$ cat src/rtl/vga_pkg.sv
// Shared VGA constants, the pixel colour type and the sprite palette.
package vga_pkg;

  localparam int H_ACTIVE_DEF = 640;
  localparam int V_ACTIVE_DEF = 480;

  // Pixel colour, packed {b,g,r}, 4 bits each.
  typedef logic [11:0] rgb_t;

  // Colour of sprite i; index 0 is also the highest-priority sprite.
  localparam rgb_t BALL_PALETTE [8] = '{
    12'hF00, 12'h0F0, 12'h00F, 12'hFF0,
    12'hF0F, 12'h0FF, 12'hFFF, 12'h888
  };

endpackage

$ cat src/rtl/sprite_mover.sv
// One sprite's position/direction state and its per-frame reflection step.
// Each axis moves by speed, clamps to [0, L] and turns around on a wall hit.
module sprite_mover
  import vga_pkg::*;
#(
  parameter int COORD_W   = 10,
  parameter int BALL_SIZE = 4,
  parameter int H_ACTIVE  = H_ACTIVE_DEF,
  parameter int V_ACTIVE  = V_ACTIVE_DEF,
  parameter int INIT_X    = 32,
  parameter int INIT_Y    = 32,
  parameter bit INIT_DX   = 1'b0,
  parameter bit INIT_DY   = 1'b0
) (
  input  logic               clk,
  input  logic               reset,
  input  logic               step,
  input  logic [2:0]         speed,
  output logic [COORD_W-1:0] pos_x,
  output logic [COORD_W-1:0] pos_y,
  output logic               flip
);

  // One extra bit so that pos - speed below zero is representable.
  typedef logic signed [COORD_W:0] scoord_t;

  typedef struct packed {
    logic               hit;
    logic               dir;
    logic [COORD_W-1:0] pos;
  } axis_t;

  localparam scoord_t LIM_X = scoord_t'(H_ACTIVE - BALL_SIZE);
  localparam scoord_t LIM_Y = scoord_t'(V_ACTIVE - BALL_SIZE);

  // dir = 1 means moving towards zero.
  function automatic axis_t move_axis(input logic [COORD_W-1:0] pos,
                                      input logic dir,
                                      input logic [2:0] spd,
                                      input scoord_t lim);
    scoord_t cur, dlt, nxt;
    axis_t   r;
    cur = scoord_t'({1'b0, pos});
    dlt = scoord_t'({{(COORD_W-2){1'b0}}, spd});
    nxt = dir ? cur - dlt : cur + dlt;
    r.hit = 1'b0;
    r.dir = dir;
    r.pos = nxt[COORD_W-1:0];
    if (nxt < 0) begin
      r.hit = 1'b1;
      r.dir = 1'b0;
      r.pos = '0;
    end else if (nxt > lim) begin
      r.hit = 1'b1;
      r.dir = 1'b1;
      r.pos = lim[COORD_W-1:0];
    end
    return r;
  endfunction

  logic  dir_x, dir_y;
  axis_t ax, ay;

  // Candidate next state for both axes, used only when step is high.
  always_comb begin
    ax = move_axis(pos_x, dir_x, speed, LIM_X);
    ay = move_axis(pos_y, dir_y, speed, LIM_Y);
  end

  assign flip = step & (ax.hit | ay.hit);

  // Sprite state: load the start position on reset, advance once per step.
  always_ff @(posedge clk) begin
    if (reset) begin
      pos_x <= COORD_W'(INIT_X);
      pos_y <= COORD_W'(INIT_Y);
      dir_x <= INIT_DX;
      dir_y <= INIT_DY;
    end else if (step) begin
      pos_x <= ax.pos;
      pos_y <= ay.pos;
      dir_x <= ax.dir;
      dir_y <= ay.dir;
    end
  end

endmodule

$ cat src/rtl/bounce_sprite_engine.sv
// Multi-ball bouncing sprite renderer fed by vga_sync coordinates.
// Sprites advance on the vsync rising edge (during blanking, so no tearing);
// the pixel colour is registered with one clock of latency.
// Build option: define BOUNCE_GRID_EN for a green dot grid background.
module bounce_sprite_engine
  import vga_pkg::*;
#(
  parameter int N_BALLS   = 4,
  parameter int BALL_SIZE = 4,
  parameter int H_ACTIVE  = H_ACTIVE_DEF,
  parameter int V_ACTIVE  = V_ACTIVE_DEF,
  parameter int COORD_W   = 10
) (
  input  logic               clk,
  input  logic               reset,
  input  logic               video_on,
  input  logic               vsync,
  input  logic [COORD_W-1:0] x,
  input  logic [COORD_W-1:0] y,
  input  logic [2:0]         speed,
  input  logic               pause,
  output logic               bounce,
  output logic [11:0]        rgb
);

  logic                             vsync_q;
  logic                             frame_tick;
  logic                             step;
  logic [N_BALLS-1:0][COORD_W-1:0]  pos_x, pos_y;
  logic [N_BALLS-1:0]               flip;
  logic [N_BALLS-1:0]               hit;
  logic [N_BALLS:0][11:0]           chain;
  rgb_t                             bg;

  // vsync delay for rising-edge detection in the clk domain.
  always_ff @(posedge clk) begin
    if (reset) vsync_q <= 1'b0;
    else       vsync_q <= vsync;
  end

  assign frame_tick = vsync & ~vsync_q;
  assign step       = frame_tick & ~pause;

`ifdef BOUNCE_GRID_EN
  assign bg = (x[2:0] == 3'd0 && y[2:0] == 3'd0) ? rgb_t'(12'h0F0) : rgb_t'(12'h000);
`else
  assign bg = '0;
`endif

  // Priority chain: sprite 0 is evaluated last, so it wins any overlap.
  assign chain[N_BALLS] = bg;

  for (genvar g = 0; g < N_BALLS; g++) begin : g_ball
    logic [COORD_W-1:0] dx, dy;

    sprite_mover #(
      .COORD_W  (COORD_W),
      .BALL_SIZE(BALL_SIZE),
      .H_ACTIVE (H_ACTIVE),
      .V_ACTIVE (V_ACTIVE),
      .INIT_X   (32 + 48 * g),
      .INIT_Y   (32 + 32 * g),
      .INIT_DX  (1'(g % 2)),
      .INIT_DY  (1'((g / 2) % 2))
    ) u_mover (
      .clk  (clk),
      .reset(reset),
      .step (step),
      .speed(speed),
      .pos_x(pos_x[g]),
      .pos_y(pos_y[g]),
      .flip (flip[g])
    );

    // Wrapping subtract: pixels left of / above the sprite become large.
    assign dx       = x - pos_x[g];
    assign dy       = y - pos_y[g];
    assign hit[g]   = (dx < COORD_W'(BALL_SIZE)) && (dy < COORD_W'(BALL_SIZE));
    assign chain[g] = hit[g] ? BALL_PALETTE[g] : chain[g+1];
  end

  // Reflection pulse, one cycle after the frame tick that caused it.
  always_ff @(posedge clk) begin
    if (reset) bounce <= 1'b0;
    else       bounce <= |flip;
  end

  // Output colour register; blanked outside the visible area.
  always_ff @(posedge clk) begin
    if (reset)         rgb <= '0;
    else if (video_on) rgb <= chain[0];
    else               rgb <= '0;
  end

endmodule

$ cat config.mk
export PLATFORM = asap7
export DESIGN_NAME = bounce_sprite_engine
export DESIGN_NICKNAME = d
export VERILOG_FILES = /design/src/rtl/vga_pkg.sv /design/src/rtl/sprite_mover.sv /design/src/rtl/bounce_sprite_engine.sv
export SDC_FILE = /design/constraint.sdc
export NUM_CORES = 1
export LEC_CHECK = 0
export ABC_AREA = 1
export ABC_CLOCK_PERIOD_IN_PS = 654
export BUFFER_PORTS_ARGS = -buffer_cell BUFx3_ASAP7_75t_R
export CAP_MARGIN = 40
export CORE_MARGIN = 1.5
export CORE_UTILIZATION = 39
export CORNER = BC
export CTS_CLUSTER_SIZE = 24
export DETAILED_ROUTE_END_ITERATION = 16
export GPL_TIMING_DRIVEN = 0
export SLEW_MARGIN = 30
export SYNTH_ARGS = -nofsm -noshare
export SYNTH_HDL_FRONTEND = slang
export SYNTH_SLANG_ARGS = --single-unit
$ cat constraint.sdc
# times in ps, capacitances in fF
create_clock -name clk -period 654 [get_ports clk]
set_input_delay 32.7 -clock clk [delete_from_list [all_inputs] [get_ports clk]]
set_output_delay 32.7 -clock clk [all_outputs]
set_load 1 [all_outputs]
* Word level (Yosys, flattened, before mapping)
Cells that the tools add are included.
Word-level totals: register bits after elaboration 102, input bits 28, output and inout port bits 13
Cells by class: $add $sub $neg 24, $lt $le $gt $ge 24, muxes and demuxes 28, bitwise operators 13, reductions and logical operators 24
Operators with widths (count):
- 12-bit two-way mux | 20
- 10-bit by 3-bit adder with 11-bit output | 8
- 11-bit by 1-bit less-than comparator with 1-bit output (second input constant) | 8
- 11-bit two-way mux | 8
- 10-bit by 3-bit subtractor with 11-bit output | 8
- 10-bit by 3-bit less-than comparator with 1-bit output (second input constant) | 8
- 10-bit subtractor | 8
- 11-bit by 10-bit > comparator with 1-bit output (second input constant) | 4
- 11-bit > comparator (second input constant) | 4
- 2-bit AND reduction | 8
- 2-bit nonzero test | 8
- 4-bit OR reduction | 2
- 1-bit AND | 6
- 1-bit logical AND | 4
- 1-bit OR | 4
- 1-bit inverter | 3
- 3-bit OR reduction | 1
- 2-bit OR reduction | 1

* Depth between registers and ports, before layout
Gate-level depths: netlist of the first run.
depth after elaboration 8, gate-level depth with buffers 19, gate-level depth less buffers 18

* Cells and area by module
From an unflattened synthesis of the first run, not the netlist that was laid out.
Second synthesis, totals: cell total of the unflattened synthesis 1983, area, all modules 218.321 µm²
By module, submodules not included:
- bounce_sprite_engine | times used 1, cells each 771, area an instance 78.513 µm²
- sprite_mover at g_ball[2].u_mover | times used 1, cells each 308, area an instance 36.086 µm²
- sprite_mover at g_ball[3].u_mover | times used 1, cells each 306, area an instance 35.284 µm²
- sprite_mover at g_ball[1].u_mover | times used 1, cells each 298, area an instance 34.467 µm²
- sprite_mover at g_ball[0].u_mover | times used 1, cells each 300, area an instance 33.971 µm²

* Least setup slack after synthesis of the first run
Ideal clock, no wire load.
path kind reg2reg, start register g_ball[0].u_mover.pos_y[1], end register rgb[6], library setup time 11.4 ps, arrival 340.1 ps, data required time 642.6 ps, setup slack 302.5 ps, stages on the path, launching flop included 16, path buffers 0, path through DFFHQNx1 -> INVx1 -> MAJx2 -> FAx1 -> INVx1 -> FAx1 -> FAx1 -> INVx1 -> FAx1 -> INVx1 -> OR5x1 -> AO21x1 -> OR4x1 -> OR4x1 -> NAND2x1 -> AOI21x1
Between the ends: longest elaborated chain between the ends 4
RTL lines:
- start, declared | RTL line sprite_mover.sv:20 | output logic [COORD_W-1:0] pos_y,
- start signal, assigned | RTL line sprite_mover.sv:76 | pos_y <= COORD_W'(INIT_Y);
- start signal, assigned | RTL line sprite_mover.sv:81 | pos_y <= ay.pos;
- 10-bit subtractor | RTL line bounce_sprite_engine.sv:77 | assign dy = y - pos_y[g];
- 10-bit by 3-bit less-than comparator with 1-bit output | RTL line bounce_sprite_engine.sv:78 | assign hit[g] = (dx < COORD_W'(BALL_SIZE)) && (dy < COORD_W'(BALL_SIZE));
- 1-bit logical AND | RTL line bounce_sprite_engine.sv:78
- 3-bit OR reduction (no source line)
- end signal, assigned | RTL line bounce_sprite_engine.sv:91 | else if (video_on) rgb <= chain[0];
- end, declared | RTL line bounce_sprite_engine.sv:23 | output logic [11:0] rgb
No other way between the ends. A chain may end at the register's enable or synchronous reset.

* Worst setup path in the final report of the first run
Same ends and word-level chain as after synthesis.

==> results of run 1 <==
repair_timing:
item / in CTS / in global routing
hold endpoints to repair: 2 / 1
hold buffers: 2 / 1
resized for setup: 0 / 0
synthesized netlist by cell type:
master      n
OA21x2     53
NOR3x1      3
OR4x1       5
XOR2x1      3
OAI22x1     3
FAx1       42
INVx1     198
AND3x2      1
DFFHQNx1   89
BUFx3       5
INVx3       1
OR5x1       2
AND2x4      6
AND3x4      1
NAND2x2     9
AO22x1      4
MAJx2      14
AND4x1      4
NOR2x1     92
AND5x1      4
AO21x1     99
INVx2       9
AOI211x1    5
AOI21x1   117
AND3x1     27
NOR2x2      2
BUFx4f      2
OR3x1       2
XNOR2x2    30
OAI21x1    64
AO221x1     7
NAND3x1    20
OR2x2      18
AND2x2     54
OA22x2      9
AOI22x1    21
NAND2x1   123
BUFx2      49
XOR2x2    128
XNOR2x1     1
OA211x2    10
BUFx6f      3
power by group through the flow:
| stage | clock, mW | sequential, mW | combinational (mW) |
|---|---|---|---|
| finish | 0.152 | 0.261 | 0.594 |
| global route | 0.160 | 0.263 | 0.617 |
| CTS | 0.154 | 0.261 | 0.593 |
| detailed placement | 0 | 0.270 | 0.591 |
| global placement | 0 | 0.270 | 0.589 |
| floorplan | 0 | 0.266 | 0.533 |
sequential cells by signal, indices dropped and copies added, names as in the netlist:
name,flops
g_ball.u_mover.pos_y,36
g_ball.u_mover.dir_y,4
bounce,1
vsync_q,1
g_ball.u_mover.pos_x,40
rgb,3
g_ball.u_mover.dir_x,4
cell families after synthesis:
kind of cell | Yosys count | synth area share [%]
AND/OR/NAND/NOR | 373 | 22.96
adder cells (fa/ha/maj) | 56 | 6.688
XOR/XNOR | 162 | 16.73
flip-flops | 89 | 16.67
buffers and inverters | 267 | 8.955
AO/OA/AOI/OAI | 392 | 28.00
routing by layer:
metal | wire [um] | share of wire [%] | up-vias
M1 | - | - | 4322
M2 | 1525 | 40 | 6420
M3 | 1864 | 49 | 539
M4 | 330 | 8.7 | 47
M5 | 78 | 2.1 | 0
M6 | 0 | 0 | 0
M7 | 0 | 0 | -
worst min-delay path: stages:
cell and delay, ps:
BUFx3 10, INVx1 7, AND2x2 16, INVx1 6, AOI21x1 5
path summary, 6_finish.rpt:
check / startpoint / end / slack, ps
worst max-delay path: g_ball[0].u_mover.pos_y[1] / rgb[6] / 282
worst min-delay path: reset / rgb[10] / 12
worst max register to register: g_ball[0].u_mover.pos_y[1] / rgb[6] / 282
worst min register to register: g_ball[1].u_mover.dir_x / g_ball[1].u_mover.dir_x / 52
stage by stage:
step / area (um^2) / worst slack (ps) / utilization (%) / power [mW]
after floorplan: 155.7 / 302.5 / - / 0.7983
after global routing: 165.1 / 271.0 / 42.04 / 1.040
after detailed placement: 162.9 / 257.1 / 41.47 / 0.8610
after CTS: 165.0 / 282.8 / 42.02 / 1.008
final: 165.1 / 281.9 / 42.04 / 1.007
after global placement: 162.9 / 259.9 / 41.47 / 0.8585
cell type report:
cell class	count	area (um^2)	area share [%]
Multi-Input combinational cell	983	115.8	70.11
Sequential cell	89	25.95	15.72
Inverter	208	9.258	5.607
Buffer	59	4.680	2.834
Tap cell	146	4.257	2.578
Timing Repair Buffer	37	3.193	1.934
Clock buffer	15	2.012	1.219
==> results by group, run 1 <==
Min path
  – Hold Crit Class: input pin to register
  – Hold path depth: 5

Critical path
  – Crit path cell chain: INVx1 -> MAJx2 -> FAx1 -> INVx1 -> FAx1 -> FAx1 -> INVx1 -> FAx1 -> INVx1 -> OR5x1 -> AO21x1 -> OR4x1 -> OR4x1 -> NAND2x1 -> AOI21x1
  – CP Capture Type: register
  – WP data arrival: 423 ps
  – CP Buf/Inv Count: 4
  – R2R depth: 15
  – Req. time, crit path: 705 ps
  – Startpoint types: register
  – CP peak stage delay: 57 ps
  – CP max stage cell: DFFHQNx1
  – CP top delay family: adder cells
  – Setup CP Type: register to register
  – CP Max Fanout: 5
  – WP depth: 15

Clock network
  – # clock sinks: 89
  – CTS tree: done
  – Clock Latency Late Sink: 52 ps
  – Clk slew on worst S/H paths: 22 ps
  – Total CTS buffers: 9
  – Root buf cell: BUFx4
  – Max Root-Sink Buffers: 2
  – H-tree depth: 3
  – Postcts setup bufs: 0

Cells and area
  – Most frequent cells in the layout: 198 x INVx1, 128 x XOR2x2, 123 x NAND2x1
  – Share of layout cells above drive strength 1: 32.78%
  – Antenna cells: 0
  – Nets: 1457
  – Filler instances: 2035
  – Leading cell type in the layout, fill and taps excluded: INVx1
  – Area Overhead vs Synth: 6.079%
  – Fin cells: 1537

STA
  – Final min period: 372.1 ps
  – Pins Over Slew Limit: 0
  – Final period util: 56.89%
  – RSZ-0062 raised after global routing: false
  – WHS: 11.83 ps
  – Max Fclk: 2.688 GHz
  – Normalized max-slew margin: 64.02%
  – Worst-Margin Slew: 115.1 ps
  – Final setup vio count: 0
  – Clock skew: 4.302 ps
  – Fin. Hold Viols: 0
  – TNS Setup: 0 ps

Placement
  – Placed cells: 1519
  – Final GP Congestion: 0.6012
  – Dpl hpwl: 3058 um
  – Port bufs: 34

Global routing
  – Largest net degree at the start of global routing: 14
  – Congestion Overflow GR: 0
  – Vias in the first global route: 10250
  – Global Route M2 Usage: 20.59%
  – M3 Use GR: 17.78%
  – Busiest layer in global routing: M2
  – First-pass GRT wire length: 5682 um
  – M4 Use GR: 1.734%
  – GRT Total Usage: 8.635%

Power
  – Sequential Power Share: 25.9%
  – Leakage: 115.3 nW
  – Cell-internal power: 0.5844 mW
  – Maximum vdd ir drop: 0.001421 V
  – Net Sw Frac: 41.97%
  – Net Switching: 0.4228 mW
  – Clock power share: 15.1%
  – Pwr Density: 6101 mW/mm^2
  – Gate power share: 58.9%

Route
  – Post-route ant nets: 0
  – First-pass DRT Iterations: 4
  – Detailed-route via count: 11330
  – # DRC: 0
  – Post-DR vias/cell: 7.370
  – Routed length per instance: 2.471 um
  – Post-Route WL: 3798 um
  – Drt initial violations: 188

Synthesis
  – Synth top area share: 16.67%
  – Cell taking the most area after synthesis: DFFHQNx1
  – Synth top area cells: DFFHQNx1 17%, XOR2x2 13%, AOI21x1 8.8%
  – Number of synthesized register bits: 89
  – Register area share after synthesis: 16.67%
  – Syn Area/Cell: 0.1162 um^2
  – Synthesized Nets: 1409
  – Area of the mapped netlist: 155.7 um^2
  – Synth cell types: 42
  – Synth Instances: 1339
  – Ys Warns: 1

Floorplanning
  – Height of the die: 22.98 um
  – # rows: 73
  – IO Pins: 41
  – Starting density of the core: 39.63%
  – Core Area: 392.7 um^2
  – Die ar.: 527.9 um^2
  – Die width: 22.98 um

Status
  – Run status: finished clean

Flow run
  – Max-cap violation count: 0
Power figures use the tool's default switching activity.
==> run 2, diff against run 1 <==
- ABC_CLOCK_PERIOD_IN_PS: 654 -> 325
- clock period: 654 -> 325 ps (I/O delays scaled with it)
==> results by group, run 2 (same netlist as run 1, synthesis figures left out) <==
Status
  – Run status: finished, violations left
  – Failing checks: negative setup slack

Clock network
  – Total CTS buffers: 9 (unchanged)
  – Root buf cell: BUFx4
  – Clock Latency Late Sink: 52 ps (about the same)
  – Clk slew on worst S/H paths: 22 ps (about the same)
  – # clock sinks: 89 (unchanged)
  – CTS tree: done
  – H-tree depth: 3 (unchanged)
  – Max Root-Sink Buffers: 2 (unchanged)

Floorplanning
  – Height of the die: 22.98 um (unchanged)
  – Core Area: 392.7 um^2 (unchanged)
  – Die width: 22.98 um (unchanged)
  – # rows: 73 (unchanged)
  – IO Pins: 41 (unchanged)
  – Die ar.: 527.9 um^2 (unchanged)
  – Starting density of the core: 39.63% (unchanged)

STA
  – Fin. Hold Viols: 0 (unchanged)
  – Final setup margin: -23.31 ps (-305.2 ps)
  – Pins Over Slew Limit: 0 (unchanged)
  – WHS: 3.032 ps (-8.797 ps)
  – Clock skew: 3.539 ps (-0.7635 ps)
  – Max Fclk: 2.871 GHz (+6.8%)
  – Normalized max-slew margin: 65.77% (+1.7 points)
  – Final min period: 348.3 ps (-23.77 ps)
  – Final setup vio count: 13 (+13)
  – Final period util: 107.2% (+50 points)
  – RSZ-0062 raised after global routing: true
  – Worst-Margin Slew: 109.5 ps (-5.592 ps)

Critical path
  – Crit path cell chain: NOR2x1 -> MAJx2 -> FAx1 -> INVx1 -> FAx1 -> FAx1 -> AND4x1 -> AND5x1 -> AND4x1 -> AND5x1 -> NAND3x1 -> NAND2x1 -> NOR2x1
  – Most frequent CP cell: FAx1
  – Req. time, crit path: 376 ps (-329 ps)
  – Setup CP Type: register to register
  – CP max stage cell: FAx1
  – CP top delay family: simple AND/OR/NAND/NOR gates
  – CP Capture Type: register
  – CP Max Fanout: 4 (-1)
  – Startpoint types: register
  – CP Buf/Inv Count: 1 (-3)
  – CP peak stage delay: 60 ps (+3 ps)
  – WP data arrival: 399 ps (-24 ps)

Global routing
  – Largest net degree at the start of global routing: 14 (unchanged)
  – GRT Total Usage: 8.753% (+0.12 points)
  – Congestion Overflow GR: 0 (unchanged)
  – Vias in the first global route: 10340 (+0.79%)
  – First-pass GRT wire length: 5762 um (+1.4%)

Route
  – Post-route ant nets: 0 (unchanged)
  – Drt initial violations: 249 (+32%)
  – Post-DR vias/cell: 7.296 (-1.0%)
  – Post-Route WL: 3892 um (+2.5%)
  – # DRC: 0 (unchanged)
  – Detailed-route via count: 11630 (+2.7%)
  – First-pass DRT Iterations: 4 (unchanged)
  – Routed length per instance: 2.442 um (-1.2%)

Cells and area
  – Most frequent cells in the layout: 193 x INVx1, 128 x XOR2x2, 121 x NAND2x1
  – Top flop regs: g_ball.u_mover.pos_x x40, g_ball.u_mover.pos_y x36
  – Max FFs per register: 40 (unchanged)
  – Design area: 170.8 um^2 (+3.4%)
  – Antenna cells: 0 (unchanged)
  – Area Overhead vs Synth: 9.732%
  – Nets: 1513 (+3.8%)
  – Leading cell type in the layout, fill and taps excluded: INVx1
  – Share of layout cells above drive strength 1: 36.74% (+4.0 points)
  – Biggest register: g_ball.u_mover.pos_x

Placement
  – Dpl ws: -55.19 ps (-312.3 ps)
  – Dpl hpwl: 3080 um (+0.73%)
  – Port bufs: 34 (unchanged)
  – Final GP Congestion: 0.6130 (+2.0%)
  – Placed cell area: 162.9 um^2 (about the same)

Power
  – PnR Total Power: 2.109 mW (+110%)
  – Leakage: 122.0 nW (+5.8%)
  – Maximum vdd ir drop: 0.003777 V (+170%)
  – Pwr Density: 12350 mW/mm^2 (+100%)

Flow run
  – Max-cap violation count: 0 (unchanged)

Min path
  – Hold Crit Class: input pin to register
-- run 2: cell count changes in the layout (fill, tap and decap cells not counted), sizes merged --
cell,before,now
BUF,111,168
-- run 2: area by class of cell --
class	count	area [um^2]
timing repair buffer	94	8.369
fill	2066	221.9
inverter	208	9.331
buffer	58	4.782
clock buffer	16	1.925
multi-input combinational	983	116.1
tap	146	4.257
sequential	89	26.05
-- run 2: power by group --
part,switching [mW],leakage [nW],internal [mW]
registers,0.0532,14.4,0.470
clock network,0.154,1.53,0.141
logic,0.674,106,0.617
total,0.881,122,1.23
-- run 2: layer usage --
| metal | wire length (um) | track usage, % |
|---|---|---|
| M7 | 0 | 0 |
| M3 | 1860 | 17.28 |
| M2 | 1573 | 21.18 |
| M6 | 0 | 0 |
| M5 | 99 | 1.846 |
| M4 | 358 | 2.205 |
-- run 2: repair_timing --
action | in CTS | in global routing
endpoints found under the setup margin | 52 | 61
hold buffers | 6 | 0
endpoints found under the hold margin | 4 | 0
setup buffers | 25 | 30
pin swaps | 29 | 50
resized for setup | 14 | 9
-- run 2: worst register-to-register path: stages (launching register included) --
cell and delay [ps]:
DFFHQNx1 49, NOR2x1 13, MAJx2 22, FAx1 15, INVx1 12, FAx1 24, FAx1 60, AND4x1 33
AND5x1 30, AND4x1 21, AND5x1 31, NAND3x1 16, NAND2x1 14, NOR2x1 8
-- run 2: final timing paths --
check / end / slack [ps] / cells past startpoint / start
max: rgb[2] / -23 / 13 / g_ball[1].u_mover.pos_y[0]
min: g_ball[0].u_mover.pos_x[9] / 3 / 4 / reset
max reg2reg: rgb[2] / -23 / 13 / g_ball[1].u_mover.pos_y[0]
min reg2reg: g_ball[0].u_mover.pos_y[1] / 57 / 3 / g_ball[0].u_mover.pos_y[1]
-- run 2: through the flow --
step	utilization [%]	instances	setup TNS [ps]
2_1_floorplan	-	1339	-47.85
3_3_place_gp	41.48	1519	-2312
3_5_place_dp	41.48	1519	-2407
4_1_cts	42.72	1566	-142.2
5_1_grt	43.49	1594	-465.3
6_report	43.49	1594	-133.8
==> run 3, diff against run 2 <==
- ABC_AREA: 1 -> 0
==> results by group, run 3 <==
Synthesis
  – Area of the mapped netlist: 164.0 um^2 (+5.4%)
  – Synth top area cells: DFFHQNx1 16%, XNOR2x2 13%, MAJx2 5.4%
  – Register area share after synthesis: 15.82% (-0.85 points)
  – Commonest cells in the synthesized netlist: 140 x INVx1, 128 x XNOR2x2, 89 x BUFx2, 89 x DFFHQNx1, 80 x AND2x2
  – Top-count cell post-synth: INVx1
  – Synthesized Nets: 1412 (+0.21%)
  – Ys Warns: 1 (unchanged)
  – Number of synthesized register bits: 89 (unchanged)
  – Synth cell types: 49 (+17%)
  – Synth Instances: 1342 (+0.22%)
  – Main synth FF type: DFFHQNx1
  – Cell taking the most area after synthesis: DFFHQNx1
  – Syn Area/Cell: 0.1222 um^2 (+5.2%)
  – Synth top area share: 15.82% (-0.85 points)
  – Post-synth ARST share: 0% (unchanged)

Clock network
  – Clock Latency Late Sink: 54 ps (about the same)
  – Max Root-Sink Buffers: 2 (unchanged)
  – CTS tree: done
  – Clk slew on worst S/H paths: 23 ps (about the same)
  – # clock sinks: 89 (unchanged)
  – H-tree depth: 3 (unchanged)
  – Total CTS buffers: 9 (unchanged)
  – Root buf cell: BUFx4

Global routing
  – First-pass GRT wire length: 6804 um (+18%)
  – GRT Total Usage: 9.938% (+1.2 points)
  – Largest net degree at the start of global routing: 14 (unchanged)
  – Vias in the first global route: 11560 (+12%)
  – Congestion Overflow GR: 0 (unchanged)

Placement
  – Dpl hpwl: 3514 um (+14%)
  – Port bufs: 35 (+2.9%)
  – Dpl ws: -112.5 ps (-57.35 ps)
  – Final GP Congestion: 0.6072 (-0.95%)
  – Placed cells: 1527 (+0.53%)
  – Placed cell area: 172.7 um^2 (+6.0%)

STA
  – Final setup margin: -51.88 ps (-28.58 ps)
  – Final min period: 376.9 ps (+28.58 ps)
  – Final setup vio count: 58 (+45)
  – Normalized max-slew margin: 70.62% (+4.9 points)
  – Worst-Margin Slew: 94.01 ps (-15.52 ps)
  – Final period util: 116.0% (+8.8 points)
  – Fin. Hold Viols: 0 (unchanged)
  – Clock skew: 4.539 ps (+1.000 ps)
  – WHS: 8.652 ps (+5.620 ps)
  – Pins Over Slew Limit: 0 (unchanged)
  – Max Fclk: 2.653 GHz (-7.6%)
  – RSZ-0062 raised after global routing: true

Cells and area
  – Design area: 182.5 um^2 (+6.8%)
  – Antenna cells: 0 (unchanged)
  – Leading cell type in the layout, fill and taps excluded: INVx1
  – Area Overhead vs Synth: 11.25%
  – Nets: 1529 (+1.1%)
  – Share of layout cells above drive strength 1: 50.14% (+13 points)
  – Max FFs per register: 40 (unchanged)
  – Biggest register: g_ball.u_mover.pos_x
  – Fin cells: 1614 (+1.3%)
  – Top flop regs: g_ball.u_mover.pos_x x40, g_ball.u_mover.pos_y x36
  – Most frequent cells in the layout: 133 x INVx1, 128 x XNOR2x2, 108 x BUFx3
  – Filler instances: 2093 (+1.3%)

Critical path
  – CP Launch Point: g_ball[1].u_mover.pos_x[0]
  – WP data arrival: 424 ps (+25 ps)
  – Startpoint types: register
  – Setup CP Type: register to register
  – Critical R2R Launch: g_ball[1].u_mover.pos_x[0]
  – CP Max Fanout: 2 (-2)
  – Req. time, crit path: 372 ps (-4 ps)
  – CP Capture Type: register

Route
  – Post-DR vias/cell: 8.250 (+13%)
  – # DRC: 0 (unchanged)
  – Drt initial violations: 338 (+36%)
  – Detailed-route via count: 13320 (+14%)
  – Post-route ant nets: 0 (unchanged)
  – M3 wire length: 2325 um (+25%)
  – Routed length per instance: 2.896 um (+19%)
  – First-pass DRT Iterations: 4 (unchanged)
  – Wire length on M4: 572 um (+60%)
  – Post-Route WL: 4674 um (+20%)
  – Wl on M2: 1725 um (+9.7%)

Floorplanning
  – IO Pins: 41 (unchanged)
  – Die width: 23.51 um (+2.3%)
  – Die ar.: 552.6 um^2 (+4.7%)
  – # rows: 75 (+2.7%)
  – Core Area: 414.4 um^2 (+5.5%)
  – Height of the die: 23.51 um (+2.3%)
  – Starting density of the core: 39.58% (-0.052 points)

Min path
  – Hold_sp: y[9]
  – Hold Crit Class: input pin to register

Power
  – Leakage: 137.9 nW (+13%)
  – Pwr Density: 8775 mW/mm^2 (-29%)
  – Net Sw Frac: 36.10% (-5.7 points)
  – Gate power share: 51.7% (-9.5 points)
  – Maximum vdd ir drop: 0.002750 V (-27%)
  – Sequential Power Share: 29.6% (+4.8 points)
  – Net Switching: 0.5781 mW (-34%)
  – Clock power share: 18.7% (+4.7 points)
  – Cell-internal power: 1.023 mW (-17%)

Status
  – Run status: finished, violations left
  – Failing checks: negative setup slack

Flow run
  – Max-cap violation count: 0 (unchanged)
-- run 3: cell types whose count changed in the layout (fill, tap and decap cells not counted), moves of 19 or more --
cell     change
OAI21x1     -38
XOR2x2      -97
AND4x1      +27
BUFx3       +19
OA211x2     +23
XNOR2x2     +98
NOR2x1      -48
AO21x1      -33
OR3x1       +47
NAND2x1     -71
MAJx2       +54
AOI21x1     -95
BUFx2       +34
INVx1       -60
-- run 3: logic make-up (layout without fill, tap and decap cells) --
kind of cell	Yosys count	in the layout	share of synthesized area (%)
fa+ha+maj	110	110	10.67
simple gates	407	407	23.72
xor+xnor	165	165	16.19
compound gates	324	325	24.55
flops	89	89	15.82
buf+inv	247	368	9.057
-- run 3: worst paths after layout --
path / endpoint / slack (ps) / cells past startpoint
max: rgb[10] / -52 / 18
min: rgb[2] / 9 / 5
max reg2reg: rgb[10] / -52 / 18
min reg2reg: g_ball[3].u_mover.pos_y[0] / 54 / 2
-- run 3: cell type report --
class	count	area (um^2)	area share, %
Timing Repair Buffer	112	9.958	5.457
Clock buffer	16	1.968	1.079
Buffer	98	8.835	4.841
Tap cell	150	4.374	2.397
Multi-Input combinational cell	1007	125.0	68.49
Inverter	142	6.371	3.491
Sequential cell	89	26.00	14.24
-- run 3: stage by stage --
stage          total power [mW]  utilization (%)  TNS [ps]
6_report                  1.601            44.04     -1329
5_1_grt                   1.640            44.04     -1908
4_1_cts                   1.585            43.91     -1541
3_5_place_dp              1.257            41.67     -4124
3_3_place_gp              1.255            41.67     -4065
2_1_floorplan             1.158                -     -2383
-- run 3: power groups by stage --
stage                     Combinational [mW]  Clock [mW]  Sequential (mW)
after floorplan                        0.671           0            0.487
after global placement                 0.763           0            0.492
after detailed placement               0.765           0            0.492
after CTS                              0.812       0.299            0.474
after global routing                   0.854       0.310            0.476
final                                  0.827       0.299            0.474
-- run 3: critical path, cell delays in order (launching register included) --
cell and delay (ps):
DFFHQNx1 42, OR2x2 20, MAJx2 21, FAx1 16
INVx1 13, FAx1 17, INVx1 13, FAx1 17
INVx1 17, FAx1 24, INVx1 12, MAJx2 22
MAJx2 20, XNOR2x2 18, OA211x2 26, NAND2x1 8
OR3x1 17, AND4x1 26, OA211x2 20
-- run 3: timing repair --
action                                  in CTS  in global routing
resized for setup                           29                  8
hold endpoints to repair                     4                  0
pin swaps                                   80                 63
hold buffers                                 5                  0
endpoints found under the setup margin      74                 74
setup buffers                               57                 16
gates cloned                                 1                  0
-- run 3: per-layer routing --
metal,vias to the layer above,share of wire [%],global-route usage [%]
M1,4819,-,-
M2,7547,37,23.23
M3,895,50,20.53
M4,52,12,3.202
M5,2,1.0,1.080
M6,0,0,0
M7,-,0,0
